### config.mk
export PLATFORM = asap7
export DESIGN_NAME = vga_pipelined_controller
export DESIGN_NICKNAME = d
export VERILOG_FILES = /design/src/rtl/vga_pkg.sv /design/src/rtl/vga_timing_counter.sv /design/src/rtl/vga_pipelined_controller.sv
export SDC_FILE = /design/constraint.sdc
export NUM_CORES = 1
export LEC_CHECK = 0
export ABC_AREA = 1
export BUFFER_PORTS_ARGS = -buffer_cell BUFx2_ASAP7_75t_R
export CAP_MARGIN = 25
export CORE_UTILIZATION = 40
export CORNER = TC
export CTS_CLUSTER_SIZE = 12
export DETAILED_ROUTE_END_ITERATION = 8
export PLACE_DENSITY = 0.57
export SLEW_MARGIN = 20
export SYNTH_ARGS = -nofsm -noshare
export SYNTH_HDL_FRONTEND = slang
export SYNTH_SLANG_ARGS = --single-unit
### constraint.sdc
# times in ps, capacitances in fF
create_clock -name VGA_CLK -period 656 [get_ports VGA_CLK]
set_clock_uncertainty 20 [all_clocks]
set_input_delay 131.2 -clock VGA_CLK [delete_from_list [all_inputs] [get_ports VGA_CLK]]
set_output_delay 131.2 -clock VGA_CLK [all_outputs]
set_load 5 [all_outputs]
### src/rtl/vga_pkg.sv
// vga_pkg: 640x480@60 timing constants, derived totals and active-area offsets.
package vga_pkg;

    // Width of the H and V counters; wide enough for any practical mode.
    localparam int unsigned CNT_W = 16;

    localparam int unsigned VGA_H_ACTIVE = 640;
    localparam int unsigned VGA_H_FRONT  = 16;
    localparam int unsigned VGA_H_SYNC   = 96;
    localparam int unsigned VGA_H_BACK   = 48;

    localparam int unsigned VGA_V_ACTIVE = 480;
    localparam int unsigned VGA_V_FRONT  = 10;
    localparam int unsigned VGA_V_SYNC   = 2;
    localparam int unsigned VGA_V_BACK   = 33;

    localparam int unsigned VGA_H_TOTAL =
        VGA_H_SYNC + VGA_H_BACK + VGA_H_ACTIVE + VGA_H_FRONT;
    localparam int unsigned VGA_V_TOTAL =
        VGA_V_SYNC + VGA_V_BACK + VGA_V_ACTIVE + VGA_V_FRONT;

    // The active area starts right after sync and back porch.
    function automatic int unsigned act_start(input int unsigned sync_w,
                                              input int unsigned back_w);
        return sync_w + back_w;
    endfunction

    localparam int unsigned VGA_H_ACT_START = act_start(VGA_H_SYNC, VGA_H_BACK);
    localparam int unsigned VGA_V_ACT_START = act_start(VGA_V_SYNC, VGA_V_BACK);

    // Per-pixel control bits carried down the output pipeline.
    typedef struct packed {
        logic hs;   // raw horizontal sync (asserted, before polarity)
        logic vs;   // raw vertical sync
        logic act;  // pixel is in the active area
        logic fs;   // H=0, V=0
    } ctrl_t;

endpackage

### src/rtl/vga_timing_counter.sv
// vga_timing_counter: free-running H/V counters with raw sync and active decode.
module vga_timing_counter
    import vga_pkg::*;
#(
    parameter int unsigned H_ACTIVE = VGA_H_ACTIVE,
    parameter int unsigned H_FRONT  = VGA_H_FRONT,
    parameter int unsigned H_SYNC   = VGA_H_SYNC,
    parameter int unsigned H_BACK   = VGA_H_BACK,
    parameter int unsigned V_ACTIVE = VGA_V_ACTIVE,
    parameter int unsigned V_FRONT  = VGA_V_FRONT,
    parameter int unsigned V_SYNC   = VGA_V_SYNC,
    parameter int unsigned V_BACK   = VGA_V_BACK
) (
    input  logic             clk_i,
    input  logic             rst_i,
    output logic [CNT_W-1:0] h_o,
    output logic [CNT_W-1:0] v_o,
    output logic             hsync_o,
    output logic             vsync_o,
    output logic             active_o
);

    localparam logic [CNT_W-1:0] HLast    = CNT_W'(H_SYNC + H_BACK + H_ACTIVE + H_FRONT - 1);
    localparam logic [CNT_W-1:0] VLast    = CNT_W'(V_SYNC + V_BACK + V_ACTIVE + V_FRONT - 1);
    localparam logic [CNT_W-1:0] HSyncEnd = CNT_W'(H_SYNC);
    localparam logic [CNT_W-1:0] VSyncEnd = CNT_W'(V_SYNC);
    localparam logic [CNT_W-1:0] HActBeg  = CNT_W'(act_start(H_SYNC, H_BACK));
    localparam logic [CNT_W-1:0] VActBeg  = CNT_W'(act_start(V_SYNC, V_BACK));
    localparam logic [CNT_W-1:0] HActEnd  = CNT_W'(act_start(H_SYNC, H_BACK) + H_ACTIVE);
    localparam logic [CNT_W-1:0] VActEnd  = CNT_W'(act_start(V_SYNC, V_BACK) + V_ACTIVE);

    logic [CNT_W-1:0] h_q, h_d;
    logic [CNT_W-1:0] v_q, v_d;

    // Next-state: H wraps at line end, V steps only on H wrap.
    always_comb begin
        h_d = h_q + 1'b1;
        v_d = v_q;
        if (h_q == HLast) begin
            h_d = '0;
            v_d = (v_q == VLast) ? '0 : v_q + 1'b1;
        end
    end

    // Counter registers with synchronous reset.
    always_ff @(posedge clk_i) begin
        if (rst_i) begin
            h_q <= '0;
            v_q <= '0;
        end else begin
            h_q <= h_d;
            v_q <= v_d;
        end
    end

    // Raw decode of the current counter position.
    always_comb begin
        h_o      = h_q;
        v_o      = v_q;
        hsync_o  = (h_q < HSyncEnd);
        vsync_o  = (v_q < VSyncEnd);
        active_o = (h_q >= HActBeg) && (h_q < HActEnd) && (v_q >= VActBeg) && (v_q < VActEnd);
    end

endmodule

### src/rtl/vga_pipelined_controller.sv
// vga_pipelined_controller: VGA timing with pipelined frame-buffer reads.
// Define VGA_TEST_PATTERN_EN to add the PAT_SEL colour-bar source.
module vga_pipelined_controller
    import vga_pkg::*;
#(
    parameter int unsigned H_ACTIVE    = VGA_H_ACTIVE,
    parameter int unsigned H_FRONT     = VGA_H_FRONT,
    parameter int unsigned H_SYNC      = VGA_H_SYNC,
    parameter int unsigned H_BACK      = VGA_H_BACK,
    parameter int unsigned V_ACTIVE    = VGA_V_ACTIVE,
    parameter int unsigned V_FRONT     = VGA_V_FRONT,
    parameter int unsigned V_SYNC      = VGA_V_SYNC,
    parameter int unsigned V_BACK      = VGA_V_BACK,
    parameter int unsigned SCALE_SHIFT = 2,
    parameter int unsigned COLOR_W     = 4,
    parameter int unsigned ADDR_W      = 19,
    parameter int unsigned MEM_LAT     = 1,
    parameter bit          SYNC_POL    = 1'b1
) (
    input  logic                 VGA_CLK,
    input  logic                 VGA_RST,
    input  logic [3*COLOR_W-1:0] VGA_DATA,
`ifdef VGA_TEST_PATTERN_EN
    input  logic                 PAT_SEL,
`endif
    output logic [ADDR_W-1:0]    VGA_ADDR,
    output logic                 VGA_ADDR_VALID,
    output logic [COLOR_W-1:0]   VGA_R,
    output logic [COLOR_W-1:0]   VGA_G,
    output logic [COLOR_W-1:0]   VGA_B,
    output logic                 VGA_HS,
    output logic                 VGA_VS,
    output logic                 VGA_BLANK_N,
    output logic                 FRAME_START
);

    // Stage 0 plus MEM_LAT memory stages plus the output register.
    localparam int unsigned Depth = MEM_LAT + 2;
    localparam logic [CNT_W-1:0] HStart = CNT_W'(act_start(H_SYNC, H_BACK));
    localparam logic [CNT_W-1:0] VStart = CNT_W'(act_start(V_SYNC, V_BACK));
    localparam logic [31:0] LineWords = 32'(H_ACTIVE >> SCALE_SHIFT);

    logic [CNT_W-1:0]     h_cnt, v_cnt;
    logic                 h_sync, v_sync, active;
    logic [CNT_W-1:0]     hx, vy;
    logic [31:0]          addr_full;
    logic [ADDR_W-1:0]    addr_d, addr_q;
    logic                 addr_valid_q;
    ctrl_t                ctrl_d;
    ctrl_t                ctrl_q [Depth];
    logic [3*COLOR_W-1:0] src;
    logic [3*COLOR_W-1:0] rgb_d, rgb_q;

    vga_timing_counter #(
        .H_ACTIVE (H_ACTIVE),
        .H_FRONT  (H_FRONT),
        .H_SYNC   (H_SYNC),
        .H_BACK   (H_BACK),
        .V_ACTIVE (V_ACTIVE),
        .V_FRONT  (V_FRONT),
        .V_SYNC   (V_SYNC),
        .V_BACK   (V_BACK)
    ) u_timing (
        .clk_i    (VGA_CLK),
        .rst_i    (VGA_RST),
        .h_o      (h_cnt),
        .v_o      (v_cnt),
        .hsync_o  (h_sync),
        .vsync_o  (v_sync),
        .active_o (active)
    );

    // Stage-0 next-state: scaled frame-buffer address and control bits.
    always_comb begin
        hx        = h_cnt - HStart;
        vy        = v_cnt - VStart;
        addr_full = 32'(hx >> SCALE_SHIFT) + 32'(vy >> SCALE_SHIFT) * LineWords;
        addr_d    = active ? addr_full[ADDR_W-1:0] : '0;
        ctrl_d.hs  = h_sync;
        ctrl_d.vs  = v_sync;
        ctrl_d.act = active;
        ctrl_d.fs  = (h_cnt == '0) && (v_cnt == '0);
    end

    // Address register and control shift pipeline, aligned to memory latency.
    always_ff @(posedge VGA_CLK) begin
        if (VGA_RST) begin
            addr_q       <= '0;
            addr_valid_q <= 1'b0;
            for (int i = 0; i < Depth; i++) ctrl_q[i] <= '0;
        end else begin
            addr_q       <= addr_d;
            addr_valid_q <= active;
            ctrl_q[0]    <= ctrl_d;
            for (int i = 1; i < Depth; i++) ctrl_q[i] <= ctrl_q[i-1];
        end
    end

`ifdef VGA_TEST_PATTERN_EN
    logic [2:0] bar_d;
    // Bar index only has to reach the stage where memory data arrives.
    logic [2:0] bar_q [Depth-1];

    // Bar index for the current stage-0 pixel.
    always_comb bar_d = 3'((32'(hx) * 32'd8) / H_ACTIVE);

    // Bar index pipeline, in step with ctrl_q.
    always_ff @(posedge VGA_CLK) begin
        if (VGA_RST) begin
            for (int i = 0; i < Depth - 1; i++) bar_q[i] <= '0;
        end else begin
            bar_q[0] <= bar_d;
            for (int i = 1; i < Depth - 1; i++) bar_q[i] <= bar_q[i-1];
        end
    end
`endif

    // Pixel source: memory data, optionally replaced by colour bars.
    always_comb begin
        src = VGA_DATA;
`ifdef VGA_TEST_PATTERN_EN
        if (PAT_SEL) begin
            src = {{COLOR_W{bar_q[MEM_LAT][2]}}, {COLOR_W{bar_q[MEM_LAT][1]}},
                   {COLOR_W{bar_q[MEM_LAT][0]}}};
        end
`endif
        rgb_d = ctrl_q[MEM_LAT].act ? src : '0;
    end

    // Registered colour output, blanked outside the active area.
    always_ff @(posedge VGA_CLK) begin
        if (VGA_RST) rgb_q <= '0;
        else         rgb_q <= rgb_d;
    end

    assign VGA_ADDR       = addr_q;
    assign VGA_ADDR_VALID = addr_valid_q;
    assign VGA_R          = rgb_q[3*COLOR_W-1:2*COLOR_W];
    assign VGA_G          = rgb_q[2*COLOR_W-1:COLOR_W];
    assign VGA_B          = rgb_q[COLOR_W-1:0];
    assign VGA_HS         = ctrl_q[Depth-1].hs ? SYNC_POL : ~SYNC_POL;
    assign VGA_VS         = ctrl_q[Depth-1].vs ? SYNC_POL : ~SYNC_POL;
    assign VGA_BLANK_N    = ctrl_q[Depth-1].act;
    assign FRAME_START    = ctrl_q[Depth-1].fs;

endmodule

Yosys cells after proc, flatten, opt, wreduce, memory -nomap -nowiden

Memory sizes are Yosys's and may differ from the RTL's.
Index checks and enable logic that the tools add are counted.

Output and inout port bits: 36
Bits in writable memories: 12
Memories kept: 1
Flip-flop bits (word level): 64

Memories:

| memory | depth | width | rd ports | clocked after Yosys merged registers in | write ports | RTL line                       | text |
|---|---|---|---|---|---|---|---|
| ctrl_q | 3     | 4     | 3        | 0                                       | 3           | vga_pipelined_controller.sv:50 | `ctrl_t ctrl_q [Depth];` |

Muxes and demuxes: 9
Equal/unequal tests: 2
$add $sub $neg: 5
Reductions and logical operators: 9
Bitwise operators: 5
Order comparisons: 6
$mul: 1

Operators by type and width:

| kind                  | count |
|---|---|
| $add 16x1->16 const B | 2 |
| $eq 16x10->1 const B  | 2 |
| $logic_not 16->1      | 2 |
| $lt 16x10->1 const B  | 2 |
| $add 14x19->19        | 1 |
| $ge 16x6->1 const B   | 1 |
| $ge 16x8->1 const B   | 1 |
| $lt 16x2->1 const B   | 1 |
| $lt 16x7->1 const B   | 1 |
| $mux 16               | 1 |
| $sub 16x6->16 const B | 1 |
| $sub 16x8->16 const B | 1 |
| $mul 14x3->14 const B | 1 |
| $mux 4                | 3 |
| $reduce_or 2->1       | 3 |
| $mux 1                | 5 |
| $logic_and 1x1->1     | 4 |
| $or 1x1->1            | 3 |
| $not 1->1             | 2 |

Depth between registers and ports, before layout

Gate-level depths: netlist (run 1).

Word-level depth: 6
Mapped depth: 20
Depth with buffers taken out: 19

Cells and area by module

A second synthesis (run 1) with hierarchy kept.

Cell total of the unflattened synthesis: 697
Area, all modules: 82.435 µm²

By module, submodules not included:

| module                   | sequential area each (µm²) | instances | area each (µm²) | cells an instance |
|---|---|---|---|---|
| vga_pipelined_controller | 12.539                     | 1         | 51.220          | 440 |
| vga_timing_counter       | 9.331                      | 1         | 31.216          | 257 |

Worst setup path after synthesis (run 1)

No wires, ideal clock.

Path type: reg-to-reg
From: reg u_timing.v_q[2], in the netlist u_timing.v_o[2]
To: reg addr_q[18], in the netlist VGA_ADDR[18]
Arrival time: 538.9 ps
Data required time: 615.6 ps
Slack: 76.7 ps
Cell stages (with the launch flop): 17
Clock period less this slack: 579.3 ps
Path buffers: 0
Cells stage by stage: DFFHQNx1 -> NAND2x2 -> NOR2x2 -> AOI21x1 -> NOR3x1 -> NOR2x1 -> INVx1 -> OAI21x1 -> FAx1 -> INVx1 -> OR3x1 -> OA21x2 -> FAx1 -> XNOR2x2 -> XOR2x2 -> XOR2x2 -> AOI21x1

Word-level cells in the longest chain between the ends: 5
Elaborated cells between the ends (all ways): 9
Those cells by class: add/sub: 2; mul: 1; order compare: 2; bitwise: 1; reduce/logical: 3

Ends and longest elaborated chain:

| element                                                | RTL line                       | text |
|---|---|---|
| start: declaration                                     | vga_timing_counter.sv:33       | `logic [CNT_W-1:0] v_q, v_d;` |
| start signal: assignment                               | vga_timing_counter.sv:52       | `v_q <= v_d;` |
| branches (longest 5 deep; another with $add 14x19->19) | n/a                            |  |
| end signal: assignment                                 | vga_pipelined_controller.sv:92 | `addr_q <= addr_d;` |
| end: declaration                                       | vga_pipelined_controller.sv:47 | `logic [ADDR_W-1:0] addr_d, addr_q;` |

Parallel ways; which one is timed is not known.
A chain may end at the register's enable or synchronous reset.

Worst setup path after layout (run 1)

From: reg u_timing.v_q[0], in the netlist u_timing.v_o[0]
To: reg addr_q[18], in the netlist VGA_ADDR[18]

Same word-level chain as after synthesis.

==> impl_metrics.toml, run 1 <==
[clock_tree]
ctsHoldBuffers = 0
cts.sink_count = 75
htree_levels = 3
cts_made_buffers = 9
cts_setup_buffers = 0
clock_latency_ps = 65
cts_buffer_depth = 2
cts_tree = "done"
root_buffer = "BUFx4"
cts.repair.resized = 0
path_clk_slew_ps = 26

[layout]
drive_above_1_share_pct = 26.3
finalNetCount = 691
area_delta_synth_final_pct = 10.8
stdcell_area_sq_um = 80.0
antenna_cells = 0

[timing]
fin_ws_ps = 38.5
setup_violations = 0
fin_crit_ps = 617
slew_headroom_pct = 65.7
rsz0062_at_grt = "no"
slew_viol_final = 0
fin_hold_ws_ps = 26.9
hold_viol = 0
finalCritPeriodShare_pct = 94.1
setup_tns_ps = 0
worstMarginPinSlew_ps = 110
max_freq_ghz = 1.62

[power_and_ir_drop]
p_sw_mw = 0.0573
pwr-share-clk_pct = 42.2
power_mw = 0.248
p_seq_share_pct = 54.9
p_sw_share_pct = 23.1
irDropWorstVdd_mv = 1.27
internal_power_mw = 0.191
p_comb_share_pct = 2.9
power_leakage_nw = 83.4
p_per_area_mw_per_mm2 = 3100

[logic_synthesis]
synth_area_leaders = "DFFHQNx1 30%, NOR2x1 8.7%, OAI21x1 7.3%"
ys_seq_elements = 75
ys_warn_count = 2
netlist_area_sq_um = 72.2
yosysMostFrequentCell = "INVx1"
yosysTopAreaCellShare_pct = 30.3
yosys_most_used_dff = "DFFHQNx1"
yosysSeqAreaShare_pct = 30.3
async_flop_share_pct = 0
synth_common_cells = "113 x INVx1, 75 x DFFHQNx1, 72 x NOR2x1, 56 x NAND2x1, 45 x OAI21x1"
syn_inst = 621
ys_types = 32
syn_avg_cell_area_sq_um = 0.116
synth_nets = 642
synth_area_leader_cell = "DFFHQNx1"

[global_routing]
grt.total_usage_pct = 6.49
grt.overflow.total = 0
grt_max_degree = 16
grt_pass1_wl_mm = 2.04
grt_pass1_vias = 4601

[floorplanning]
initial_core_util_pct = 40.8
num_rows = 49
dieWidth_um = 15.4
die_area_sq_um = 238
io_pins = 50
core_area_sq_um = 177
fp.dieH_um = 15.4

[routing]
vias_per_cell = 6.15
drc = 0
wirelength_mm = 1.22
drtIter0Drc = 55
routedWlPerCell_um = 1.58
dr_total_vias = 4751
drt_first_pass_iters = 3
antenna_left = 0

[placement]
place_ws_ps = 37.3
place.gp.congestion = 0.560
dp_hpwl_um = 998
numPortBuffers = 49
place_area_sq_um = 77.8

[setup_path]
start_kind = "flip-flop"
critical_path_required_ps = 687
cp_data_arrival_time_ps = 649
r2r-start = "u_timing.v_o[0]"
crit_fanout = 7
path_class = "flip-flop to flip-flop"
endpoint_kind = "flip-flop"
r2r-end = "VGA_ADDR[18]"
rrSetupSlack_ps = 39
ff2ff_path_depth = 16

[worst_hold_path]
hp-class = "flip-flop to flip-flop"
min_from = "ctrl_q[0][0]"
min_delay_path_depth = 1
worstHoldEndpoint = "ctrl_q[0][4]"

[outcome]
status = "finished clean"

[run]
drv_cap = 0
-- cell usage in the layout, fill, tap and decap left out, types with 4 or more instances in the layout --
cell        n
INVx1     113
DFFHQNx1   75
NOR2x1     72
NAND2x1    56
BUFx2      49
OAI21x1    45
AND3x1     39
AOI21x1    39
AND2x2     39
XOR2x2     27
OA21x2     19
AO21x1     16
NAND3x1     9
BUFx4       9
NAND2x2     7
OR3x1       7
FAx1        7
BUFx3       5
NOR2x2      4
NOR3x1      4
OR2x2       4
AND4x1      4
AND5x1      4
-- cell families after synthesis --
kind of cell               share of synthesized area (%)
buffers and inverters                               8.84
xor gates and xnor gates                            6.66
DFF                                                 30.3
AOI/OAI and AO/OA                                   18.6
other                                             0.0606
adders and majority gates                           2.16
and+or+nand+nor                                     33.4
-- per-stage QoR --
step | util, % | instances
6_report | 45.2 | 772
5_1_grt | 45.2 | 772
4_1_cts | 45.2 | 772
3_5_place_dp | 43.9 | 757
3_3_place_gp | 43.9 | 757
2_1_floorplan | - | 621
-- power groups by stage --
stage	registers (mW)	clock network [mW]	logic (mW)
CTS	0.136	0.107	0.00716
detailed placement	0.142	0	0.00714
global route	0.136	0.111	0.00744
floorplan	0.142	0	0.00509
global placement	0.142	0	0.00708
finish	0.136	0.105	0.00709
-- sequential cells by signal, indices dropped and copies added, names as in the netlist --
| register | count |
|---|---|
| VGA_ADDR | 19 |
| u_timing.h_o | 16 |
| u_timing.v_o | 16 |
| ctrl_q | 12 |
| rgb_q | 12 |
-- per-layer routing --
layer / routed length (um) / global-route usage, % / up-vias
M1: - / - / 2028
M6: 0 / 0 / 0
M4: 55 / 1.84 / 49
M7: 0 / 0 / -
M5: 41 / 2.10 / 0
M3: 614 / 13.2 / 147
M2: 506 / 14.3 / 2527
-- worst max-delay path by stage --
| stage | slack (ps) | to | start | cells after the start |
|---|---|---|---|---|
| floorplan | 77 | VGA_ADDR[18] | u_timing.v_o[2] | 16 |
| global placement | 48 | VGA_ADDR[18] | u_timing.v_o[0] | 16 |
| detailed placement | 37 | VGA_ADDR[18] | u_timing.v_o[0] | 16 |
| CTS | 38 | VGA_ADDR[18] | u_timing.v_o[0] | 16 |
| global route | 7 | VGA_ADDR[18] | u_timing.v_o[0] | 16 |
| finish | 39 | VGA_ADDR[18] | u_timing.v_o[0] | 16 |
-- critical path, cell delays in order, from the launching register on --
cell and delay [ps]:
DFFHQNx1 85, NOR2x2 35, NOR2x2 25, AOI21x1 35
NOR3x1 46, NOR2x1 26, INVx1 17, OAI21x1 24
FAx1 63, INVx1 34, OR3x1 35, OA21x2 20
FAx1 23, XNOR2x2 41, XOR2x2 33, XOR2x2 27
AOI21x1 11
-- area by class of cell --
type | instances | area (sq um)
clock inverter | 3 | 0.510
timing repair buffer | 54 | 4.01
clock buffer | 12 | 1.68
multi-input combinational | 413 | 43.9
tap | 98 | 2.86
inverter | 116 | 5.12
tie | 1 | 0.0437
fill | 962 | 97.2
sequential | 75 | 21.9
(Power assumes the default switching activity.)
==> inputs of run 2 (changes only) <==
--- a/config.mk
+++ b/config.mk
@@ -16,4 +16,6 @@
 export SLEW_MARGIN = 20
 export SYNTH_ARGS = -nofsm -noshare
 export SYNTH_HDL_FRONTEND = slang
+export SYNTH_HIERARCHICAL = 1
+export SYNTH_MINIMUM_KEEP_SIZE = 0
 export SYNTH_SLANG_ARGS = --single-unit
==> run 2 against run 1 <==
- sequential power hardly changed
- final area is 15% higher
- largest power group unchanged
- highest routed layer unchanged
- synthesized cell count is 12% higher
- largest cell class unchanged
- synthesized area is 14% higher
- die area is 12% higher
- register-to-register slack worse by 4 ps
- non-clock buffer count is 9 higher
- via count is 13% higher
- critical endpoint unchanged
- clock power hardly changed
- global-route usage is 0.46 points higher
- sequential cell count stayed put
==> impl_metrics.toml, run 2 <==
[global_routing]
grt.total_usage_pct = 6.96
grt_pass1_wl_mm = 2.42
grt_pass1_vias = 5264
grt_max_degree = 16
grt.overflow.total = 0

[power_and_ir_drop]
p_seq_share_pct = 54.3
p_comb_share_pct = 3.1
p_sw_share_pct = 23.7
p_sw_mw = 0.0594
internal_power_mw = 0.192
pwr-share-clk_pct = 42.6
power_leakage_nw = 95.7
p_per_area_mw_per_mm2 = 2740
irDropWorstVdd_mv = 1.29

[routing]
drt_first_pass_iters = 3
routedWlPerCell_um = 1.66
dr_wl_m3_um = 715
vias_per_cell = 6.15
drtIter0Drc = 92
dr_total_vias = 5353
drc = 0
wirelength_mm = 1.45
route.layer.m2.wl_um = 625
dr_wl_m4_um = 72
antenna_left = 0

[timing]
slew_headroom_pct = 58.4
worstMarginPinSlew_ps = 133
setup_tns_ps = 0
slew_viol_final = 0
finalCritPeriodShare_pct = 94.7
rsz0062_at_grt = "no"
fin_crit_ps = 622
max_freq_ghz = 1.61
setup_violations = 0
hold_viol = 0

[clock_tree]
htree_levels = 3
clock_latency_ps = 65
cts_made_buffers = 9
cts.sink_count = 75
path_clk_slew_ps = 27
root_buffer = "BUFx4"
cts_buffer_depth = 2
cts_tree = "done"

[worst_hold_path]
worstHoldEndpoint = "ctrl_q[0][7]"
min_delay_path_depth = 1
hp-class = "flip-flop to flip-flop"
min_from = "ctrl_q[0][3]"

[floorplanning]
io_pins = 50
core_area_sq_um = 201
fp.dieH_um = 16.4
num_rows = 52
dieWidth_um = 16.4
die_area_sq_um = 267
initial_core_util_pct = 41.0

[setup_path]
r2r-end = "VGA_ADDR[18]"
r2r-start = "u_timing/h_o[4]"
ff2ff_path_depth = 23
cp_data_arrival_time_ps = 662
endpoint_kind = "flip-flop"
critical_path_required_ps = 697
path_class = "flip-flop to flip-flop"
start_kind = "flip-flop"
rrSetupSlack_ps = 34
crit_fanout = 6

[layout]
finalNetCount = 782
stdcell_count = 870
finish.utilization_pct = 45.6
antenna_cells = 0
final_common_cell = "INVx1"
fillers = 1069
multiInputGateArea_sq_um = 53.2
seqCellArea_sq_um = 21.9
area_delta_synth_final_pct = 11.1
layout_common_cells = "126 x INVx1, 90 x NOR2x1, 75 x DFFHQNx1"
largest_reg_flops = 19
drive_above_1_share_pct = 28.7

[logic_synthesis]
synth_area_leaders = "DFFHQNx1 27%, NOR2x1 9.6%, OAI21x1 7.2%"
netlist_area_sq_um = 82.4
synth_nets = 718
syn_avg_cell_area_sq_um = 0.118
synth_common_cells = "127 x INVx1, 90 x NOR2x1, 75 x DFFHQNx1, 53 x NAND2x1, 51 x OAI21x1"
yosys_most_used_dff = "DFFHQNx1"
ys_seq_elements = 75
yosysTopAreaCellShare_pct = 26.5
syn_inst = 697
async_flop_share_pct = 0
synth_area_leader_cell = "DFFHQNx1"
yosysSeqAreaShare_pct = 26.5
yosysMostFrequentCell = "INVx1"
ys_warn_count = 34
ys_types = 35

[placement]
dp_hpwl_mm = 1.25
numPortBuffers = 49
dp.cells = 853
place.gp.congestion = 0.575

[run]
drv_cap = 0

[outcome]
status = "finished clean"
run 2: cell count changes in the layout (fill, tap and decap cells not counted), moves of 6 or more:
cell     change
NOR2x2      +12
NOR3x1      +11
NAND3x1      +8
NOR2x1      +18
OAI21x1      +6
BUFx3        +9
NAND2x2     +12
AND3x1      -12
INVx1       +13
INVx2        +8
AOI21x1      +6
run 2: how the worst max path moves through the flow:
stage	endpoint	start	cells past startpoint
floorplan	VGA_ADDR[18]	u_timing/v_o[1]	21
global placement	VGA_ADDR[18]	u_timing/v_o[2]	22
detailed placement	VGA_ADDR[18]	u_timing/v_o[2]	22
CTS	VGA_ADDR[18]	u_timing/v_o[2]	22
global route	VGA_ADDR[18]	u_timing/h_o[4]	23
finish	VGA_ADDR[18]	u_timing/h_o[4]	23
run 2: cell families after synthesis:
kind of cell               Yosys count  share of synthesized area (%)
xor gates and xnor gates            34                           6.61
and+or+nand+nor                    301                           38.5
DFF                                 75                           26.5
buffers and inverters              150                           8.93
adders and majority gates            8                           1.89
AOI/OAI and AO/OA                  129                           17.6
run 2: power by group through the flow:
stage	Clock (mW)	Sequential, mW	Combinational (mW)
3_3_place_gp	0	0.142	0.00788
4_1_cts	0.109	0.136	0.00795
6_report	0.107	0.136	0.00787
3_5_place_dp	0	0.142	0.00794
5_1_grt	0.113	0.136	0.00832
2_1_floorplan	0	0.142	0.00571
run 2: worst max-delay path, stage by stage (launching register included):
cell and delay [ps]:
DFFHQNx1 74, INVx3 26, NOR2x1 25, AND2x2 28, NOR2x1 28, NOR2x1 21
AND2x2 28, FAx1 21, INVx1 18, FAx1 23, INVx1 17, FAx1 23
INVx1 22, MAJx2 33, OA21x2 23, AO21x1 21, OA21x2 25, FAx1 30
AOI21x1 22, OAI21x1 17, NOR2x2 20, NAND2x2 16, AND2x2 25, NOR2x2 10
run 2: per-layer routing:
metal	GRT usage [%]	vias to the layer above	share of wire (%)
M5	1.73	0	2.3
M2	16.5	2875	43
M4	1.80	40	5.0
M1	-	2292	-
M3	13.8	146	49
M6	0	0	0
M7	0	-	0
run 2: layout make-up:
cell class                      instances  area share [%]
Clock buffer                           12            1.83
Tap cell                              104            3.31
Inverter                              140            6.97
Timing Repair Buffer                   63            5.24
Clock inverter                          4           0.716
Sequential cell                        75            23.9
Multi-Input combinational cell        472            58.1
run 2: through the flow:
step | total power, mW | hold WS, ps | worst slack, ps | cell area (sq um)
after floorplan | 0.148 | 28.8 | 45.7 | 82.4
after global placement | 0.150 | 28.9 | 33.9 | 89.2
final | 0.251 | 24.6 | 34.5 | 91.6
after global routing | 0.258 | 26.9 | 5.18 | 91.6
after detailed placement | 0.150 | 29.3 | 25.3 | 89.2
after CTS | 0.253 | 25.3 | 24.3 | 91.5
run 2: what timing repair did:
item | 4_1_cts | 5_1_grt
setup endpoints to repair | 0 | 2
hold endpoints to repair | 0 | 0
setup buffers | 0 | 1
hold buffers | 0 | 0
resized for setup | 0 | 1
